### config.mk
export PLATFORM = asap7
export DESIGN_NAME = tff_down_counter
export DESIGN_NICKNAME = d
export VERILOG_FILES = /design/src/rtl/tff_down_counter_pkg.sv /design/src/rtl/tff_down_counter_t_ff.sv /design/src/rtl/tff_down_counter.sv
export SDC_FILE = /design/constraint.sdc
export NUM_CORES = 1
export LEC_CHECK = 0
export BUFFER_PORTS_ARGS = -buffer_cell BUFx2_ASAP7_75t_R
export CAP_MARGIN = 20
export CORE_MARGIN = 1.5
export CORE_UTILIZATION = 56
export CORNER = BC
export CTS_BUF_LIST = BUFx8_ASAP7_75t_R
export CTS_CLUSTER_DIAMETER = 15
export DETAILED_ROUTE_END_ITERATION = 8
export PLACE_DENSITY = 0.82
export SLEW_MARGIN = 40
export SYNTH_ARGS = -nofsm -noshare
export SYNTH_HDL_FRONTEND = slang
export SYNTH_SLANG_ARGS = --single-unit
### constraint.sdc
# times in ps, capacitances in fF
create_clock -name clk -period 250 [get_ports clk]
set_clock_uncertainty 10 [all_clocks]
set_input_delay 25 -clock clk [delete_from_list [all_inputs] [get_ports clk]]
set_output_delay 25 -clock clk [all_outputs]
set_load 1 [all_outputs]
### src/rtl/tff_down_counter_pkg.sv
// Shared definitions for the toggle-flip-flop down-counter.
//   state_t : controller state encoding
//             IDLE  - count is zero, nothing in progress
//             RUN   - counting, enable was high on the last edge
//             PAUSE - count held, enable was low on the last edge
package tff_down_counter_pkg;

    typedef enum logic [1:0] {
        IDLE  = 2'b00,
        RUN   = 2'b01,
        PAUSE = 2'b10
    } state_t;

endpackage : tff_down_counter_pkg

### src/rtl/tff_down_counter_t_ff.sv
// Single toggle flip-flop, the building block of the count register.
// State changes on the falling edge of clk.
// Ports:
//   q     : stored bit
//   t     : toggle request, q inverts on the edge when high
//   clk   : clock
//   reset : synchronous, active-low, forces q to 0
module t_ff_sync (
    output logic q,
    input  logic t,
    input  logic clk,
    input  logic reset
);

    always_ff @(negedge clk) begin
        if (!reset) begin
            q <= 1'b0;
        end else if (t) begin
            q <= ~q;
        end
    end

endmodule : t_ff_sync

### src/rtl/tff_down_counter.sv
// Loadable down-counter built from toggle flip-flops, used as an interval /
// timeout timer. A nonzero load starts a count; each enabled edge decrements
// it; reaching terminal count (1 -> 0) pulses done for one cycle. With the
// auto-reload mode active the count restarts from the last loaded value
// instead of stopping, which makes the block a periodic tick generator.
// All state changes on the falling edge of clk.
// Parameters:
//   W      : counter width in bits (>= 2)
//   RELOAD : auto-reload mode after reset
// Ports:
//   clk         : clock
//   reset       : synchronous, active-low
//   load        : capture load_val into the count and the reload register
//   load_val    : start / period value
//   en          : decrement enable
//   auto_reload : reload at terminal count instead of stopping
//   q           : current count
//   busy        : a count is in progress (RUN or PAUSE)
//   done        : one-cycle pulse after terminal count
module tff_down_counter
    import tff_down_counter_pkg::*;
#(
    parameter int W      = 4,
    parameter bit RELOAD = 1'b0
) (
    input  logic         clk,
    input  logic         reset,
    input  logic         load,
    input  logic [W-1:0] load_val,
    input  logic         en,
    input  logic         auto_reload,
    output logic [W-1:0] q,
    output logic         busy,
    output logic         done
);

    localparam logic [W-1:0] COUNT_ONE = W'(1);

    state_t         state_reg;
    state_t         state_next;
    logic [W-1:0]   reload_reg;
    logic           done_reg;
    logic           done_next;
    logic           mode_reg;

    logic [W-1:0]   count;
    logic [W-1:0]   toggle;
    logic           active;
    logic           at_one;
    logic           at_zero;
    logic           term;
    logic           reload_hit;
    logic           dec;

    assign active  = (state_reg != IDLE);
    assign at_one  = (count == COUNT_ONE);
    assign at_zero = (count == '0);

    // Terminal count only counts when no load competes for the same edge;
    // a load always wins and suppresses the done pulse.
    assign term       = !load && active && en && at_one;
    assign reload_hit = term && mode_reg;
    // Plain decrement, including the final 1 -> 0 step when not reloading.
    // at_zero is redundant while active but keeps the count from ever
    // wrapping below zero.
    assign dec        = !load && active && en && !at_zero && !reload_hit;

    // Count register: each bit is a T flip-flop. Loads and reloads toggle
    // exactly the bits that differ from the target value; a decrement
    // toggles bit i when every lower bit is zero (borrow ripple).
    generate
        for (genvar gi = 0; gi < W; gi++) begin : g_bit
            logic dec_toggle;

            if (gi == 0) begin : g_lsb
                assign dec_toggle = dec;
            end else begin : g_upper
                assign dec_toggle = dec && (count[gi-1:0] == '0);
            end

            assign toggle[gi] = load       ? (count[gi] ^ load_val[gi])   :
                                reload_hit ? (count[gi] ^ reload_reg[gi]) :
                                             dec_toggle;

            t_ff_sync u_t_ff (
                .q     (count[gi]),
                .t     (toggle[gi]),
                .clk   (clk),
                .reset (reset)
            );
        end
    endgenerate

    always_comb begin
        state_next = state_reg;
        done_next  = term;

        if (load) begin
            if (load_val != '0) begin
                state_next = en ? RUN : PAUSE;
            end else begin
                state_next = IDLE;
            end
        end else if (active) begin
            if (en) begin
                state_next = (at_one && !mode_reg) ? IDLE : RUN;
            end else begin
                state_next = PAUSE;
            end
        end
    end

    always_ff @(negedge clk) begin
        if (!reset) begin
            state_reg  <= IDLE;
            reload_reg <= '0;
            done_reg   <= 1'b0;
            mode_reg   <= RELOAD;
        end else begin
            state_reg <= state_next;
            done_reg  <= done_next;
            // Mode follows the input each edge; RELOAD only seeds it at reset.
            mode_reg  <= auto_reload;
            if (load) begin
                reload_reg <= load_val;
            end
        end
    end

    assign q    = count;
    assign busy = active;
    assign done = done_reg;

endmodule : tff_down_counter

== Word level (Yosys, flattened, before mapping) ==
Index checks and enable logic that the tools add are counted.
Word-level totals
  word-level logic and storage cells: 55
  register bits after elaboration: 12
  input bits: 9
  output and inout bits: 6
Cells by class
  equality and inequality tests: 1
  mux-type cells: 14
  bitwise gates (word level): 12
  reductions and logical operators: 20
Operators with widths (number)
  $logic_and A1 B1 Y1: 10
  $mux W2: 5
  $mux W1: 9
  $xor A1 B1 Y1: 8
  $eq A4 B1 Y1 const B: 1
  $logic_not A1 Y1: 4
  $logic_not A4 Y1: 1
  $not A1 Y1: 4
  $reduce_bool A2 Y1: 2
  $reduce_bool A4 Y1: 1
  $logic_not A3 Y1: 1
  $logic_not A2 Y1: 1

== Logic depth before layout (Yosys ltp) ==
Gate-level depths: netlist of run 1.
  depth after elaboration: 10
  depth in mapped cells: 5
  depth with buffers taken out: 5

== Hierarchy ==
Synthesis of run 1 repeated with hierarchy kept, for this count alone.
Unflattened totals
  cell total of the unflattened synthesis: 71
  area total of the unflattened synthesis: 9.594 sq um
Modules (own cells, without submodules)
  tff_down_counter: cells an instance 55, instances 1, sequential area each 2.333 sq um, area an instance 6.969 sq um
  t_ff_sync: cells an instance 4, instances 4, sequential area each 0.292 sq um, area an instance 0.656 sq um

==> flow_metrics.tcl, run 1 <==
set metrics [dict create \
    io_buffer_count 14 \
    synth_fp_nets 88 \
    antenna_left 0 \
    clock_latency_ps 34 \
    hold_path_class "reg -> reg" \
    synth_top_area_share_pct 36.0 \
    crit_chain "NAND2x2 > BUFx3" \
    num_rows 14 \
    clkTransAtPathRegs_ps 9 \
    drive_above_1_share_pct 57.4 \
    cts_sinks 12 \
    finalWeightedCongestion 0.511 \
    drv_cap 0 \
    final_cell_mix "BUFx3, DFFLQNx1, INVx1" \
    reg2reg_slack_ps 65 \
    critPathCaptureType "output pin" \
    setup_viol 6 \
    overflow 0 \
    r2r-end "g_bit[3].u_t_ff.q" \
    nets 118 \
    multiInputGateArea_um2 5.25 \
    route.detailed.drc 0 \
    hold_end "reload_reg[3]" \
    die_h_um 7.16 \
    cts_buffer_depth 2 \
    hold_violations 0 \
    h-tree-depth 1 \
    cp.required_ps 215 \
    drt_wl_total_um 217 \
    dieWidth_um 7.16 \
    synth-main-ff-cell "DFFLQNx1" \
    crit_arrival_ps 231 \
    vias 786 \
    hp-start "reload_reg[3]" \
    wire_per_inst_um 1.60 \
    max_stage_delay_ps 43 \
    antenna_cells 0 \
    place_hpwl_um 151 \
    mostFrequentLayoutCell "BUFx3" \
    post-place-ws_ps -31.9 \
    drv_slew 0 \
    via_per_inst 5.78 \
    grt_use_total_pct 5.40 \
    numCtsBuffers 3 \
    layout.area.seq_um2 3.50 \
    nFillCells 58 \
    critPathMaxFanout 3 \
    io-pin-count 15 \
    yosysSeqAreaShare_pct 36.0 \
    fin_area_um2 13.6 \
    final_cells 136 \
    fin_ws_ps -15.8 \
    synthArstFlopShare_pct 0 \
    syn_to_final_growth_pct 40.4 \
    cts_tree "done" \
    post-route-util_pct 87.9 \
    worstMarginPinSlew_ps 38.4 \
    synth_area_leaders "DFFLQNx1, OA211x2, AO21x1" \
    rsz0062_at_grt "true" \
    ff2ff_path_depth 7 \
    grt_pass1_wl_um 344 \
    placed_area_um2 12.1 \
    die_area_um2 51.3 \
    synth-seq-cells 12 \
    synth.cell_area_um2 9.71 \
    yosysTopAreaCell "DFFLQNx1" \
    crit_slowest_cell "DFFLQNx1" \
    crit_type "reg -> out" \
    p_leak_nw 9.16 \
    reg2reg_from "state_reg[1]" \
    power_density_mw_per_mm2 17100 \
    ys_warn_count 1 \
    hold_depth 2 \
    firstDrtPassIters 4 \
    synth_cell_types 21 \
    violations "negative setup slack" \
    fin_tns_setup_ps -57.8 \
    crit_buf_inv 1 \
    ir_worst_vdd_uv 4780 \
    avgSynthCellArea_um2 0.123 \
    netlist_instances 79 \
    slew-limit-headroom_pct 88.0 \
    grt_max_degree 12 \
    clock_tree.root_cell "BUFx8" \
    startpoint_type "flop" \
    first_iter_violations 12 \
    coreArea_um2 15.5 \
    status "complete, but fails checks" \
    dp.cells 124 \
    first_global_vias 780 \
    start_util_pct 62.6 \
    cp_top_family "flip-flops" \
]
[synth_stat cells (2+ instances only)]
| cell type | count |
|---|---|
| OR4x2 | 3 |
| AND3x1 | 4 |
| INVx1 | 11 |
| OR2x2 | 2 |
| OA21x2 | 5 |
| NAND3x1 | 2 |
| AND2x2 | 4 |
| BUFx2 | 6 |
| OA211x2 | 6 |
| NAND2x1 | 3 |
| DFFLQNx1 | 12 |
| OR4x1 | 2 |
| AO21x1 | 7 |
| NOR2x1 | 5 |
[where the power goes]
| group | internal (mW) | switching, mW |
|---|---|---|
| logic | 0.0290 | 0.0239 |
| clock network | 0.0720 | 0.0277 |
| registers | 0.0768 | 0.00345 |
[area by class of cell]
cell class              instances  area share [%]
repair buffers                 32            19.7
well taps                      28            5.99
clock buffers                   4            5.13
flip-flops and latches         12            25.7
multi-input cells              48            38.5
inverters                      12            5.03
[metal layers]
metal  global-route usage (%)  vias to the layer above  part of all wire, %  wire length [µm]
M1                          -                      318                    -                 -
M2                       10.7                      396                   34                74
M3                       10.9                       62                   51               110
M4                       2.15                       10                   11                24
M5                       2.52                        0                  3.2                 7
M6                          0                        0                    0                 0
M7                          0                        -                    0                 0
[repair_timing]
item / CTS / global route
setup buffers: 4 / 4
setup endpoints to repair: 6 / 6
hold buffers: 0 / 0
resized for setup: 7 / 0
pin swaps: 1 / 1
[metrics by stage]
step | power, mW | hold WS [ps]
finish | 0.233 | 43.4
global route | 0.238 | 44.4
CTS | 0.229 | 43.3
detailed placement | 0.127 | 43.0
global placement | 0.126 | 42.5
floorplan | 0.115 | 40.9
[kinds of logic (layout without fill, tap and decap cells)]
logic type	after synthesis	after routing	share of synthesized area [%]
simple gates	29	29	32.3
flops	12	12	36.0
compound gates	18	18	18.8
buf+inv	19	48	11.1
xor+xnor	1	1	1.80
[how the worst max path moves through the flow]
stage               slack (ps)         start  depth (start not counted)      endpoint
finish                     -16  state_reg[1]                          2          busy
CTS                        -19  state_reg[0]                          2          busy
detailed placement         -32          load                          6  state_reg[1]
floorplan                   -5          load                          5  state_reg[1]
global placement           -29          load                          6  state_reg[1]
global route               -18  state_reg[1]                          2          busy
[worst reg2reg max path: cells and delay by family (launching register included)]
kind	cells	stage delay (ps)
AOI/OAI and AO/OA	1	26
DFF	1	43
buffers and inverters	3	33
and+or+nand+nor	3	65
(Power assumes the default switching activity.)
==> run 2: changes to the inputs <==
MAX_ROUTING_LAYER = M5   (was not set)
==> run 2 against run 1 <==
Against the previous run:
- the flow still finishes with violations (negative setup slack)
- cell count fell by 0.74%
- register-to-register slack hardly changed
- total power shrank 0.63%
- via count grew 4.2%
- core utilization decreased by 0.56 points
- setup slack gained 1.6 ps
- critical endpoint unchanged
- largest cell class unchanged
==> flow_metrics.tcl, run 2 (same netlist as run 1, synthesis figures left out) <==
set metrics [dict create \
    status "complete, but fails checks" \
    violations "negative setup slack" \
    io_buffer_count 14 \
    cp.required_ps 215 \
    crit_type "reg -> out" \
    critPathCaptureType "output pin" \
    ctsHoldBuffers 0 \
    drv_cap 0 \
    crit_buf_inv 1 \
    drive_above_1_share_pct 57.0 \
    cp_top_family "flip-flops" \
    clock_latency_ps 34 \
    max_stage_delay_ps 43 \
    die_h_um 7.16 \
    syn_to_final_growth_pct 39.5 \
    p_leak_nw 9.09 \
    r2r-end "g_bit[3].u_t_ff.q" \
    startpoint_type "flop" \
    clock_tree.root_cell "BUFx8" \
    power_density_mw_per_mm2 17100 \
    drt_wl_total_um 210 \
    coreArea_um2 15.5 \
    io-pin-count 15 \
    hold_end "reload_reg[1]" \
    globalRoutem2Util_pct 11.2 \
    clkTransAtPathRegs_ps 9 \
    hp-start "reload_reg[1]" \
    num_rows 14 \
    vias 819 \
    critPathMaxFanout 2 \
    crit_slowest_cell "DFFLQNx1" \
    grt_pass1_wl_um 339 \
    busiest_layer "M2" \
    ff2ff_path_depth 7 \
    setup_viol 6 \
    antenna_cells 0 \
    rsz0062_at_grt "true" \
    first_global_vias 759 \
    via_per_inst 6.07 \
    h-tree-depth 1 \
    reg2reg_from "state_reg[1]" \
    m4_usage_pct 1.82 \
    final_cell_mix "BUFx3, DFFLQNx1, INVx1" \
    cts_buffer_depth 2 \
    final_cells 135 \
    place_hpwl_um 144 \
    start_util_pct 62.6 \
    drv_slew 0 \
    mostFrequentLayoutCell "BUFx3" \
    numCtsBuffers 3 \
    wire_per_inst_um 1.56 \
    nets 117 \
    first_iter_violations 25 \
    m3_usage_pct 10.3 \
    cts_sinks 12 \
    die_area_um2 51.3 \
    reg2reg_slack_ps 65 \
    crit_arrival_ps 229 \
    route.detailed.drc 0 \
    worstMarginPinSlew_ps 39.3 \
    hold_path_class "reg -> reg" \
    grt_max_degree 12 \
    dieWidth_um 7.16 \
    firstDrtPassIters 3 \
    cts_tree "done" \
    post-place-ws_ps -30.9 \
    overflow 0 \
    p_total_mw 0.231 \
    dp.cells 124 \
    hold_depth 2 \
    whs_ps 42.9 \
    finalWeightedCongestion 0.565 \
    hold_violations 0 \
    ir_worst_vdd_uv 4600 \
    grt_use_total_pct 6.98 \
    fin_ws_ps -14.1 \
    slew-limit-headroom_pct 87.7 \
    antenna_left 0 \
    crit_chain "NAND2x2 > BUFx3" \
    fin_tns_setup_ps -57.3 \
]
-- run 2: changes by cell type in the layout (fill, tap and decap cells not counted) --
cell and change:
BUFx3 -1
-- run 2: final cells by class --
class                      count  area (µm²)
multi-input combinational     48        5.25
sequential                    12        3.50
timing repair buffer          31        2.60
fill                          68        1.97
tap                           28       0.816
clock buffer                   4       0.700
inverter                      12       0.685
-- run 2: stage by stage --
step | cell area, µm² | util (%)
3_5_place_dp | 12.1 | 78.2
4_1_cts | 13.4 | 86.2
6_report | 13.5 | 87.3
5_1_grt | 13.5 | 87.3
2_1_floorplan | 9.94 | -
3_3_place_gp | 12.1 | 78.2
-- run 2: metal layers --
| layer | routed length, µm | vias to the layer above |
|---|---|---|
| M1 | - | 316 |
| M2 | 79 | 421 |
| M3 | 99 | 69 |
| M4 | 19 | 13 |
| M5 | 12 | 0 |
| M6 | 0 | 0 |
| M7 | 0 | - |
-- run 2: worst register-to-register path: stages (launching register included) --
cell	delay (ps)
DFFLQNx1	43
NAND2x2	13
BUFx3	14
BUFx3	14
AND3x4	21
AND5x1	30
INVx1	6
OA211x2	26
-- run 2: worst max-delay path by stage --
stage | start | to | slack, ps | depth (start not counted)
2_1_floorplan | load | state_reg[1] | -5 | 5
3_3_place_gp | load | state_reg[1] | -29 | 6
3_5_place_dp | load | state_reg[1] | -31 | 6
4_1_cts | state_reg[0] | busy | -14 | 2
5_1_grt | state_reg[1] | busy | -16 | 2
6_report | state_reg[1] | busy | -14 | 2
-- run 2: what timing repair did --
item,4_1_cts,5_1_grt
endpoints found under the setup margin,6,6
pin swaps,1,1
setup buffers,5,2
hold endpoints to repair,0,0
resized for setup,7,0
-- run 2: power by group --
group          switching (mW)  leakage, nW  internal [mW]
sequential            0.00346         1.94         0.0768
combinational          0.0237         6.55         0.0284
clock                  0.0271        0.609         0.0720
total                  0.0543         9.09          0.177
